<file path="src/rtl/buffer_frame_reader_pkg.sv">
// Shared definitions for the buffer frame reader: default parameters and FSM state encoding.
package buffer_frame_reader_pkg;

    localparam int         DEF_DATA_WIDTH = 9;
    localparam int         DEF_FRAME_LEN  = 8;
    localparam logic [7:0] DEF_SYNC_BYTE  = 8'hA5;

    typedef enum logic [2:0] {
        ST_IDLE,
        ST_SYNC,
        ST_FETCH,
        ST_HI,
        ST_LO,
        ST_CSUM
    } state_t;

endpackage

</file>
<file path="src/rtl/buffer_frame_reader.sv">
// Pops words from the sample Buffer and sends them as SYNC / hi,lo byte pairs / XOR checksum
// frames over a valid/ready byte link. Every output comes straight from a register.
module buffer_frame_reader
    import buffer_frame_reader_pkg::*;
#(
    parameter int         DATA_WIDTH = DEF_DATA_WIDTH,
    parameter int         FRAME_LEN  = DEF_FRAME_LEN,
    parameter logic [7:0] SYNC_BYTE  = DEF_SYNC_BYTE
) (
    input  logic                  clk,
    input  logic                  rst,
    input  logic [DATA_WIDTH-1:0] buf_data,
    input  logic                  buf_valid,
    output logic                  buf_read,
    output logic [7:0]            tx_data,
    output logic                  tx_valid,
    input  logic                  tx_ready,
    output logic                  busy,
    output logic                  frame_done
);

    localparam int CNT_W = (FRAME_LEN > 1) ? $clog2(FRAME_LEN) : 1;
    localparam logic [CNT_W-1:0] LAST_WORD = CNT_W'(FRAME_LEN - 1);

    state_t           r_state,      w_state;
    logic [7:0]       r_word_lo,    w_word_lo;
    logic [CNT_W-1:0] r_word_cnt,   w_word_cnt;
    logic [7:0]       r_csum,       w_csum;
    logic             r_buf_read,   w_buf_read;
    logic [7:0]       r_tx_data,    w_tx_data;
    logic             r_tx_valid,   w_tx_valid;
    logic             r_busy,       w_busy;
    logic             r_frame_done, w_frame_done;

    logic [15:0]      w_word16;
    logic             w_accept;
    logic [7:0]       w_csum_acc;

    // Only the low byte needs to be held; the high byte is launched the moment the word is popped.
    assign w_word16   = 16'(buf_data);
    assign w_accept   = r_tx_valid && tx_ready;
    assign w_csum_acc = r_csum ^ r_tx_data;

    always_comb begin
        // NOTE: every signal gets a default before the case so no path leaves it unassigned (no latches).
        w_state      = r_state;
        w_word_lo    = r_word_lo;
        w_word_cnt   = r_word_cnt;
        w_csum       = r_csum;
        w_buf_read   = 1'b0;
        w_tx_data    = r_tx_data;
        w_tx_valid   = r_tx_valid;
        w_busy       = r_busy;
        w_frame_done = 1'b0;

        unique case (r_state)
            ST_IDLE: begin
                if (buf_valid) begin
                    w_state    = ST_SYNC;
                    w_tx_data  = SYNC_BYTE;
                    w_tx_valid = 1'b1;
                    w_busy     = 1'b1;
                    w_csum     = '0;
                    w_word_cnt = '0;
                end
            end
            ST_SYNC: begin
                if (w_accept) begin
                    w_state    = ST_FETCH;
                    w_tx_valid = 1'b0;
                end
            end
            ST_FETCH: begin
                w_tx_valid = 1'b0;
                if (buf_valid) begin
                    w_state    = ST_HI;
                    w_word_lo  = w_word16[7:0];
                    w_buf_read = 1'b1;
                    w_tx_data  = w_word16[15:8];
                    w_tx_valid = 1'b1;
                end
            end
            ST_HI: begin
                if (w_accept) begin
                    w_state   = ST_LO;
                    w_csum    = w_csum_acc;
                    w_tx_data = r_word_lo;
                end
            end
            ST_LO: begin
                if (w_accept) begin
                    w_csum     = w_csum_acc;
                    w_word_cnt = r_word_cnt + CNT_W'(1);
                    if (r_word_cnt == LAST_WORD) begin
                        w_state   = ST_CSUM;
                        w_tx_data = w_csum_acc;
                    end else begin
                        w_state    = ST_FETCH;
                        w_tx_valid = 1'b0;
                    end
                end
            end
            ST_CSUM: begin
                if (w_accept) begin
                    w_state      = ST_IDLE;
                    w_tx_valid   = 1'b0;
                    w_busy       = 1'b0;
                    w_frame_done = 1'b1;
                end
            end
            default: begin
                w_state    = ST_IDLE;
                w_tx_valid = 1'b0;
                w_busy     = 1'b0;
            end
        endcase
    end

    always_ff @(posedge clk or negedge rst) begin
        if (!rst) begin
            r_state      <= ST_IDLE;
            r_word_lo    <= '0;
            r_word_cnt   <= '0;
            r_csum       <= '0;
            r_buf_read   <= 1'b0;
            r_tx_data    <= '0;
            r_tx_valid   <= 1'b0;
            r_busy       <= 1'b0;
            r_frame_done <= 1'b0;
        end else begin
            // NOTE: non-blocking assignments so every register samples the pre-edge values.
            r_state      <= w_state;
            r_word_lo    <= w_word_lo;
            r_word_cnt   <= w_word_cnt;
            r_csum       <= w_csum;
            r_buf_read   <= w_buf_read;
            r_tx_data    <= w_tx_data;
            r_tx_valid   <= w_tx_valid;
            r_busy       <= w_busy;
            r_frame_done <= w_frame_done;
        end
    end

    assign buf_read   = r_buf_read;
    assign tx_data    = r_tx_data;
    assign tx_valid   = r_tx_valid;
    assign busy       = r_busy;
    assign frame_done = r_frame_done;

endmodule

</file>
<file path="config.mk">
export PLATFORM = asap7
export DESIGN_NAME = buffer_frame_reader
export DESIGN_NICKNAME = d
export VERILOG_FILES = /design/src/rtl/buffer_frame_reader_pkg.sv /design/src/rtl/buffer_frame_reader.sv
export SDC_FILE = /design/constraint.sdc
export NUM_CORES = 1
export LEC_CHECK = 0
export BUFFER_PORTS_ARGS = -buffer_cell BUFx2_ASAP7_75t_R
export CAP_MARGIN = 5
export CORE_ASPECT_RATIO = 2
export CORE_MARGIN = 3
export CORE_UTILIZATION = 50
export CORNER = TC
export CTS_CLUSTER_DIAMETER = 15
export DETAILED_ROUTE_END_ITERATION = 10
export GPL_TIMING_DRIVEN = 1
export HOLD_SLACK_MARGIN = 3.0
export PLACE_DENSITY_LB_ADDON = 0.25
export SYNTH_ARGS = -nofsm -noshare
export SYNTH_HDL_FRONTEND = slang
export SYNTH_SLANG_ARGS = --single-unit
</file>
<file path="constraint.sdc">
# times in ps, capacitances in fF
create_clock -name clk -period 480 [get_ports clk]
set_clock_uncertainty 5 [all_clocks]
set_input_delay 24 -clock clk [delete_from_list [all_inputs] [get_ports clk]]
set_output_delay 24 -clock clk [all_outputs]
set_load 3 [all_outputs]
</file>
; ---- Word level (Yosys, flattened, before mapping)
; Index checks and enable logic that the tools add are counted.
; Widths: inputs -> output; s select.
[totals]
regBits = 34
output_inout_bits = 12
elab_cells = 74
[op_classes]
n_reduce_logical = 15
bitwise_logic = 3
add_sub_neg = 1
n_eq_ne = 16
muxes = 30
[ops]
columns = cell, n
row1 = $mux 8, 7
row2 = $pmux 8 s4, 1
row3 = $mux 3, 9
row4 = $pmux 3 s6, 1
row5 = $ne 2x2->1 const B, 8
row6 = $pmux 8 s2, 1
row7 = $reduce_and 6->1, 2
row8 = $eq 3x3->1 const B, 3
row9 = $reduce_and 3->1, 3
row10 = $mux 1, 8
row11 = $xor 8x8->8, 1
row12 = $eq 3x2->1 const B, 2
row13 = $pmux 3 s2, 1
row14 = $pmux 1 s5, 1
row15 = $reduce_and 5->1, 1
row16 = $ne 2x1->1 const B, 2
row17 = $reduce_bool 2->1, 2
row18 = $reduce_bool 4->1, 1
row19 = $reduce_or 2->1, 2
row20 = $reduce_or 4->1, 1
row21 = $add 3x1->3 const B, 1
row22 = $eq 3x1->1 const B, 1
row23 = $logic_not 3->1, 1
row24 = $pmux 1 s3, 1
row25 = other kinds (3), 4

; ---- Logic depth before layout (Yosys ltp)
; Gate-level depths: netlist of run 1.
[depth]
ltp_word = 4
mapped_depth = 6
mapped_depth_nobuf = 4

; ---- Worst setup path before layout of run 1
; OpenSTA, ideal clock, no wires.
[synth_path]
kind = register to register
start = register r_state[2]
end = register r_tx_data[0] (netlist: tx_data[0])
n_path_buf = 2
synth_period_minus_slack_ps = 248.9
slack_ps = 231.1
stages_incl_launch_ff = 6
t_arrival_ps = 215.3
t_required_ps = 446.4
path_cell_list = DFFASRHQNx1 BUFx3 AND3x4 BUFx3 OR4x1 OAI21x1
[synth_between]
elab_chain_cells = 3
elab_cells_between_ends = 12
cone_classes = eq/ne (8) / mux (1) / reduce/logical (3)
[synth_lines]
columns = item, line
row1 = from (decl), buffer_frame_reader.sv:25  ; state_t r_state, w_state;
row2 = from (signal assigned), buffer_frame_reader.sv:132  ; r_state <= w_state;
row3 = $eq 3x3->1 (tied with other cells), buffer_frame_reader.sv:56  ; unique case (r_state)
row4 = $reduce_bool 4->1 (no line) / $ne 2x2->1 (equally long branches), n/a
row5 = $reduce_and 6->1 (no line), n/a
row6 = to (signal assigned), buffer_frame_reader.sv:137  ; r_tx_data <= w_tx_data;
row7 = to (decl), buffer_frame_reader.sv:30  ; logic [7:0] r_tx_data, w_tx_data;
; Several ways; a longest one is shown, not always the timed one.
; A chain may end at the register's enable or synchronous reset.

; ---- Worst setup path after layout of run 1
[layout_path]
start = register r_state[1]
end = register r_tx_data[2] (netlist: tx_data[2])
; The elaborated chain is that of the path after synthesis.

==> metrics.yaml, run 1 <==
m2_length_um: 199
fmax_ghz: 3.11
ys_seq_area_share_pct: 42.1
crit_path_start_kind: "flip-flop"
reg2reg_depth: 4
avgRoutedWirePerCell_um: 1.93
cap_viol_max_count: 0
track_usage_pct: 4.42
cts_made_buffers: 5
gp_congestion: 0.503
placementRows: 40
final_cell_mix: "39 x BUFx2, 34 x DFFASRHQNx1, 34 x TIEHIx1"
die_x_um: 11.5
drcViolationCount: 0
core_um2: 59.5
cts-root-buf: "BUFx4"
syn_avg_cell_area_um2: 0.142
hold_viol_final: 0
final.setup.tns_ps: 0
worst_pin_slew_ps: 148
clk_latency_ps: 56
post_cts_resized: 0
setup_ws_ps: 158
port-buffer-count: 24
final_common_cell: "BUFx2"
crit_chain: "INVx1 > AND5x2 > NOR3x2 > OAI21x1"
cp.arrival_ps: 355
start_util_pct: 51.5
hold_path.class: "input pin to asynchronous set/reset pin"
worstReg2RegEnd: "tx_data[2]"
pin_count: 25
cts.clk_slew.worst_paths_ps: 21
drt-initial-drc-count: 50
synthDistinctLibCells: 33
endpoint_kind: "flip-flop"
dr_wl_m3_um: 391
period_share_pct: 67.1
postSynthCellCount: 216
dpl_worst_slack_ps: 154
cp_slowest_cell: "DFFASRHQNx1"
setup_viol: 0
clock-sinks: 34
crit_type: "flip-flop to flip-flop"
p_per_area_nw_per_um2: 3380
fin_nets: 297
grt.busiest_layer: "M3"
drive_gt1_share_pct: 37.9
ir_drop_mv: 3.35
status: "finished clean"
grt_pass1_vias: 2233
ant_nets: 0
wl_m4_um: 74
grt_pass1_wl_um: 1120
vias: 2326
yosysWarnings: 1
slowest_delay_ps: 99
diodes: 0
slew_viol_final: 0
synth-seq-cells: 34
htreeDepth: 2
m3_usage_pct: 10.1
drt_wl_total_um: 705
viasPerCell: 6.37
die_y_um: 17.1
grt_use_m4_pct: 1.89
maxSlewHeadroom_pct: 53.7
clk_path_buf_depth: 2
cts_tree: "done"
regToRegSetupSlack_ps: 158
area_delta_synth_final_pct: 21.3
power_mw: 0.126
grt.m2_usage_pct: 7.36
rsz0062_at_grt: "no"
netlist_area_um2: 30.6
grt_max_degree: 35
cp.required_ps: 513
overflow: 0
hpwlAfterDp_um: 524
leakage_nw: 31.7
path_max_fanout: 13
post-cts-setup-buffer-count: 0
r2r-start: "r_state[1]"
period_minus_slack_ps: 322
first_pass_iters: 4
die-area_um2: 197
stage by stage:
stage / util (%) / std cells / area (um2) / hold slack (ps)
after floorplan: - / 249 / 32.1 / -2.16
after global placement: 59.1 / 343 / 35.2 / 46.2
after detailed placement: 59.1 / 343 / 35.2 / 46.5
after CTS: 62.5 / 365 / 37.2 / 3.38
after global routing: 62.5 / 365 / 37.2 / 3.64
final: 62.5 / 365 / 37.2 / 0.923
critical path: cells and delay by family, from the launching register on:
| family | cells | cell delay [ps] |
|---|---|---|
| AND/OR/NAND/NOR | 2 | 108 |
| flip-flops | 1 | 99 |
| buffers and inverters | 1 | 71 |
| AO/OA/AOI/OAI | 1 | 20 |
metal layers:
| metal | vias up | part of all wire, % |
|---|---|---|
| M7 | - | 0 |
| M1 | 873 | - |
| M5 | 0 | 5.7 |
| M3 | 152 | 55 |
| M6 | 0 | 0 |
| M2 | 1277 | 28 |
| M4 | 24 | 10 |
final cells by class:
class / instances / area [um2]
clock buffers: 8 / 0.962
fillers: 356 / 22.3
inverters: 33 / 1.47
multi-input cells: 137 / 15.2
flip-flops and latches: 34 / 12.9
well taps: 80 / 2.33
tie cells: 34 / 1.49
repair buffers: 39 / 2.86
how the worst max path moves through the flow:
stage                from    endpoint  slack [ps]  cells past startpoint
3_5_place_dp   r_state[1]  tx_data[0]         154                      4
4_1_cts        r_state[1]  tx_data[5]         158                      4
3_3_place_gp   r_state[1]  tx_data[0]         161                      4
6_report       r_state[1]  tx_data[2]         158                      4
5_1_grt        r_state[1]  tx_data[5]         144                      4
2_1_floorplan  r_state[2]  tx_data[0]         231                      5
cells in the mapped netlist, drive strengths merged:
cell type / number / area, um2
OR4: 9 / 0.919
INV: 33 / 1.47
AND3: 13 / 1.25
BUF: 11 / 1.06
AOI211: 1 / 0.175
OR2: 2 / 0.175
AND4: 2 / 0.204
XNOR2: 1 / 0.160
NAND3: 1 / 0.160
OA211: 15 / 1.75
OA21: 13 / 1.33
DFFASRHQN: 34 / 12.9
AO32: 6 / 0.700
OAI21: 7 / 0.816
AO22: 2 / 0.262
AND2: 18 / 1.57
NAND2: 8 / 0.758
XOR2: 4 / 0.642
TIEHI: 1 / 0.0437
OR3: 7 / 0.612
AND5: 3 / 0.700
AO221: 8 / 1.18
NOR3: 2 / 0.452
AO21: 14 / 1.22
OR5: 1 / 0.117
state kept, by name, indices dropped and copies added (netlist names):
register and cells:
frame_done 1, tx_data 8, busy 1, r_state 3, r_word_cnt 3, r_word_lo 8, buf_read 1, r_csum 8
tx_valid 1
kinds of logic (layout without fill, tap and decap cells):
group	Yosys count	after routing	share of synthesized area [%]
simple gates	66	66	22.6
buf+inv	44	80	8.28
compound gates	66	66	24.3
xor+xnor	5	5	2.62
flops	34	34	42.1
other cells	1	34	0.143
repair_timing:
action,CTS,global route
hold buffers,14,0
setup endpoints to repair,0,0
endpoints found under the hold margin,43,0
power breakdown:
part / internal [mW] / switching, mW
clock network: 0.0365 / 0.0288
registers: 0.0517 / 0
logic: 0.00315 / 0.00540
No activity file was read; power rests on OpenSTA's default activity.
==> inputs of run 2 (changes only) <==
clock period = 310 ps   (was 480 ps; I/O delays follow)
==> run 2 against run 1 <==
  * Via count rose by 3.3%
  * Combinational power rose by 67%
  * Core utilization rose by 2.0 points
  * Clock-buffer cell count did not move
  * Wire length rose by 0.99%
  * Critical path depth did not move
  * Cell count rose by 3.6%
  * Sequential power rose by 55%
  * Maximum frequency rose by 18%
  * Global-route usage rose by 0.087 points
  * Power rose by 59%
  * Register-to-register slack got worse by 120 ps
  * Critical path type unchanged
==> metrics.yaml, run 2 (synthesized netlist as in run 1, its figures left out) <==
start_util_pct: 51.5  # unchanged
avgRoutedWirePerCell_um: 1.88  # -2.5%
period_share_pct: 88.1  # +21 points
endpoint_kind: "flip-flop"
hold_viol_final: 0  # unchanged
viasPerCell: 6.36  # -0.24%
ant_nets: 0  # unchanged
maxSlewHeadroom_pct: 51.8  # -1.9 points
regArea_um2: 12.9  # unchanged
rsz0062_at_grt: "no"
path_max_fanout: 8  # -5
period_minus_slack_ps: 273  # -48.7 ps
cts.clk_slew.worst_paths_ps: 21  # about the same
drt-initial-drc-count: 64  # +28%
worst_pin_slew_ps: 154  # +6.14 ps
fillers: 380  # +6.7%
crit_path_end: "r_csum[1]"
vias: 2403  # +3.3%
final_cells: 378  # +3.6%
leakage_nw: 34.0  # +7.3%
hpwlAfterDp_um: 531  # +1.3%
crit_type: "flip-flop to flip-flop"
die_x_um: 11.5  # unchanged
cts-root-buf: "BUFx4"
setup_viol: 0  # unchanged
crit_chain: "INVx2 > OR5x1 > OA211x2 > OR3x1"
dpl.cell_count: 351  # +2.3%
cp_slowest_cell: "DFFASRHQNx1"
core_um2: 59.5  # unchanged
htreeDepth: 2  # unchanged
grt_pass1_wl_um: 1140  # +2.2%
cts_made_buffers: 5  # unchanged
drive_gt1_share_pct: 40.6  # +2.7 points
power_mw: 0.200  # +59%
critical_path.startpoint: "r_state[2]"
drcViolationCount: 0  # unchanged
grt_max_degree: 35  # unchanged
drt_wl_total_um: 712  # +0.99%
r2r-start: "r_state[2]"
final_cell_mix: "43 x BUFx2, 34 x DFFASRHQNx1, 34 x TIEHIx1"
die-area_um2: 197  # unchanged
track_usage_pct: 4.51  # +0.087 points
reg2reg_depth: 4  # unchanged
p_per_area_nw_per_um2: 5200  # +54%
port-buffer-count: 24  # unchanged
gp_congestion: 0.492  # -2.1%
clkPwrFrac_pct: 52.7  # +0.7 points
first_pass_iters: 4  # unchanged
fmax_ghz: 3.66  # +18%
regToRegSetupSlack_ps: 37  # -121 ps
clk_path_buf_depth: 2  # unchanged
area_delta_synth_final_pct: 25.2
wl_m4_um: 65  # -12%
p_switching_mw: 0.0525  # +54%
intPower_mw: 0.147  # +61%
m2_length_um: 222  # +12%
sequentialPowerShare_pct: 40.1  # -1.1 points
status: "finished clean"
slew_viol_final: 0  # unchanged
slowest_delay_ps: 91  # -7 ps
post_cts_resized: 0  # unchanged
p_sw_share_pct: 26.3  # -0.91 points
fin_util_pct: 64.5  # +2.0 points
combinationalPowerShare_pct: 7.1  # +0.3 points
placementRows: 40  # unchanged
final.setup.tns_ps: 0  # unchanged
cap_viol_max_count: 0  # unchanged
worstReg2RegEnd: "r_csum[1]"
cp.required_ps: 355  # -157 ps
ir_drop_mv: 3.75  # +12%
crit_path_start_kind: "flip-flop"
overflow: 0  # unchanged
multiInputGateArea_um2: 15.2  # unchanged
final_common_cell: "BUFx2"
diodes: 0  # unchanged
cp.arrival_ps: 319  # -36 ps
fin_nets: 310  # +4.4%
pin_count: 25  # unchanged
clock-sinks: 34  # unchanged
die_y_um: 17.1  # unchanged
dr_wl_m3_um: 393  # +0.51%
hold_path.class: "input pin to flip-flop"
cts_tree: "done"
grt_pass1_vias: 2299  # +3.0%
clk_latency_ps: 56  # about the same
[run 2: worst min-delay path by stage]
stage,depth (start not counted),endpoint,start,slack (ps)
final,4,r_word_lo[3],buf_data[3],4
after floorplan,0,buf_read,rst,-11
after global placement,2,r_word_lo[2],buf_data[2],38
after CTS,4,r_word_lo[3],buf_data[3],3
after detailed placement,2,r_word_lo[2],buf_data[2],38
after global routing,4,r_word_lo[3],buf_data[3],4
[run 2: timing repair]
item,CTS,global route
hold buffers,19,0
endpoints found under the hold margin,44,0
setup buffers,0,0
[run 2: final cells by class]
class | count | share of cell area, %
Multi-Input combinational cell | 137 | 39.5
Sequential cell | 34 | 33.6
Clock buffer | 8 | 2.70
Timing Repair Buffer | 52 | 10.4
Inverter | 33 | 3.84
Tap cell | 80 | 6.08
Tie cell | 34 | 3.88
[run 2: metrics by stage]
step                      area, um2  setup WS [ps]  hold WS [ps]
after detailed placement       35.9           41.1          38.0
after global placement         35.9           41.7          37.7
after floorplan                32.1           61.1         -10.7
final                          38.4           36.8          3.89
after global routing           38.4           29.2          3.58
after CTS                      38.4           37.1          3.05
[run 2: power by group through the flow]
| stage | combinational (mW) | sequential [mW] | clock [mW] |
|---|---|---|---|
| global placement | 0.0101 | 0.0826 | 0 |
| finish | 0.0143 | 0.0801 | 0.105 |
| CTS | 0.0141 | 0.0801 | 0.106 |
| detailed placement | 0.0102 | 0.0826 | 0 |
| global route | 0.0154 | 0.0800 | 0.110 |
| floorplan | 0.00432 | 0.0826 | 0 |
[run 2: routing by layer]
| layer | up-vias | GRT usage [%] | part of all wire, % |
|---|---|---|---|
| M1 | 899 | - | - |
| M2 | 1370 | 7.99 | 31 |
| M3 | 109 | 10.0 | 55 |
| M4 | 25 | 1.91 | 9.1 |
| M5 | 0 | 1.85 | 4.4 |
| M6 | 0 | 0 | 0 |
| M7 | - | 0 | 0 |
[run 2: critical path: cells and delay by family, from the launching register on]
family                 cells  cell delay, ps
AO/OA/AOI/OAI              1              47
buffers and inverters      1              33
flip-flops                 1              91
AND/OR/NAND/NOR            2              90
==> inputs of run 3 (changes only) <==
CAP_MARGIN = 30   (was 5)
REMOVE_ABC_BUFFERS = 1   (was unset)
==> run 3 against run 2 <==
  * Wire length up 0.56%
  * Clock-buffer cell count down 1
  * Register-to-register slack about the same
  * Non-clock buffer count down 1
  * Cell count down 0.26%
  * Power down 1.6%
  * Critical endpoint is now r_csum[2]
  * Critical path depth up 1
  * Clock power about the same
  * Global-route usage down 0.073 points
  * Via count down 2.4%
  * Core utilization down 0.27 points
==> metrics.yaml, run 3 (synthesized netlist as in run 1, its figures left out) <==
htreeDepth: 2  # unchanged
gp_congestion: 0.495  # +0.53%
multiInputGateArea_um2: 15.2  # unchanged
setup_viol: 0  # unchanged
dpl.cell_count: 349  # -0.57%
track_usage_pct: 4.44  # -0.073 points
die-area_um2: 197  # unchanged
die_y_um: 17.1  # unchanged
avgRoutedWirePerCell_um: 1.90  # +0.83%
dr_wl_m3_um: 404  # +2.8%
p_per_area_nw_per_um2: 5140  # -1.1%
leakage_nw: 33.6  # -1.2%
p_switching_mw: 0.0557  # +6.2%
viasPerCell: 6.22  # -2.1%
clk_path_buf_depth: 2  # unchanged
grt_pass1_vias: 2271  # -1.2%
regArea_um2: 12.9  # unchanged
post_cts_resized: 0  # unchanged
pin_count: 25  # unchanged
drcViolationCount: 0  # unchanged
die_x_um: 11.5  # unchanged
intPower_mw: 0.141  # -4.3%
drive_gt1_share_pct: 40.4  # -0.20 points
cp.required_ps: 345  # -10 ps
grt_pass1_wl_um: 1120  # -1.6%
vias: 2346  # -2.4%
start_util_pct: 51.5  # unchanged
crit_chain: "INVx1 > BUFx3 > AND3x1 > OA211x2 > AO221x1"
endpoint_kind: "flip-flop"
wl_m4_um: 61  # -6.2%
status: "finished clean"
hold_path.class: "input pin to asynchronous set/reset pin"
cp.arrival_ps: 307  # -12 ps
power_mw: 0.196  # -1.6%
final_cell_mix: "44 x BUFx2, 34 x DFFASRHQNx1, 34 x TIEHIx1"
combinationalPowerShare_pct: 7.3  # +0.2 points
final_area_um2: 38.2  # -0.42%
cts-root-buf: "BUFx4"
period_minus_slack_ps: 272  # -1.45 ps
slowest_delay_ps: 83  # -9 ps
area_delta_synth_final_pct: 24.7
period_share_pct: 87.7  # -0.47 points
final_cells: 377  # -0.26%
first_pass_iters: 3  # -1
p_sw_share_pct: 28.4  # +2.1 points
diodes: 0  # unchanged
fmax_ghz: 3.68  # +0.54%
cts.clk_slew.worst_paths_ps: 23  # +2 ps
clk_latency_ps: 57  # about the same
drt_wl_total_um: 716  # +0.56%
crit_type: "flip-flop to flip-flop"
m2_length_um: 212  # -4.5%
placed_area_um2: 35.8  # -0.49%
ant_nets: 0  # unchanged
crit_family: "flip-flops"
ir_drop_mv: 3.61  # -3.6%
cp_slowest_cell: "DFFASRHQNx1"
clkPwrFrac_pct: 51.9  # -0.8 points
fin_nets: 309  # -0.32%
cts_made_buffers: 5  # unchanged
crit_path_start_kind: "flip-flop"
sequentialPowerShare_pct: 40.7  # +0.6 points
cp_num_buf_inv: 2  # +1
hold_viol_final: 0  # unchanged
core_um2: 59.5  # unchanged
post-cts-setup-buffer-count: 0  # unchanged
slew_viol_final: 0  # unchanged
cts_tree: "done"
highest_layer: "M5"
fillers: 348  # -8.4%
clock-sinks: 34  # unchanged
path_max_fanout: 10  # +2
final_common_cell: "BUFx2"
hpwlAfterDp_um: 532  # +0.19%
worst_pin_slew_ps: 152  # -2.52 ps
fin_util_pct: 64.2  # -0.27 points
overflow: 0  # unchanged
rsz0062_at_grt: "no"
port-buffer-count: 24  # unchanged
drt-initial-drc-count: 27  # -58%
maxSlewHeadroom_pct: 52.6  # +0.79 points
cap_viol_max_count: 0  # unchanged
ctsHoldBuffers: 19  # unchanged
grt_max_degree: 35  # unchanged
placementRows: 40  # unchanged
run 3: through the flow:
stage               setup TNS (ps)  setup WS, ps  hold slack, ps
global route                     0          30.5            6.84
CTS                              0          39.1            3.21
floorplan                    -14.0         -3.50           -10.7
global placement                 0          39.9            38.0
detailed placement               0          40.6            38.1
finish                           0          38.2            5.58
run 3: worst reg2reg max path, stage delays in order, from the launching register on:
cell and delay, ps:
DFFASRHQNx1 83, INVx1 25, BUFx3 34, AND3x1 50
OA211x2 38, AO221x1 20
run 3: power groups by stage:
stage	registers, mW	clock network [mW]	logic [mW]
finish	0.0800	0.102	0.0144
global route	0.0799	0.107	0.0153
floorplan	0.0826	0	0.00432
CTS	0.0800	0.103	0.0141
detailed placement	0.0826	0	0.0102
global placement	0.0826	0	0.0102
run 3: layout make-up:
cell class	instances	share of cell area, %
well taps	80	6.11
tie cells	34	3.89
clock inverters	1	0.229
multi-input cells	137	39.7
inverters	33	3.85
flip-flops and latches	34	33.7
repair buffers	51	10.2
clock buffers	7	2.33
run 3: final timing paths:
| path | startpoint | end | slack (ps) | cells past startpoint |
|---|---|---|---|---|
| max | r_state[1] | r_csum[2] | 38 | 5 |
| min | rst | r_state[2] | 6 | 3 |
| max reg2reg | r_state[1] | r_csum[2] | 38 | 5 |
| min reg2reg | r_word_lo[0] | r_word_lo[0] | 64 | 2 |
| max in group asynchronous | rst | r_word_lo[6] | 258 | 3 |
| min in group clk | buf_data[0] | r_word_lo[0] | 9 | 4 |
run 3: metal layers:
layer	global-route usage, %	vias up
M5	1.95	0
M2	7.47	1315
M6	0	0
M4	1.75	23
M3	10.2	112
M7	0	-
M1	-	896
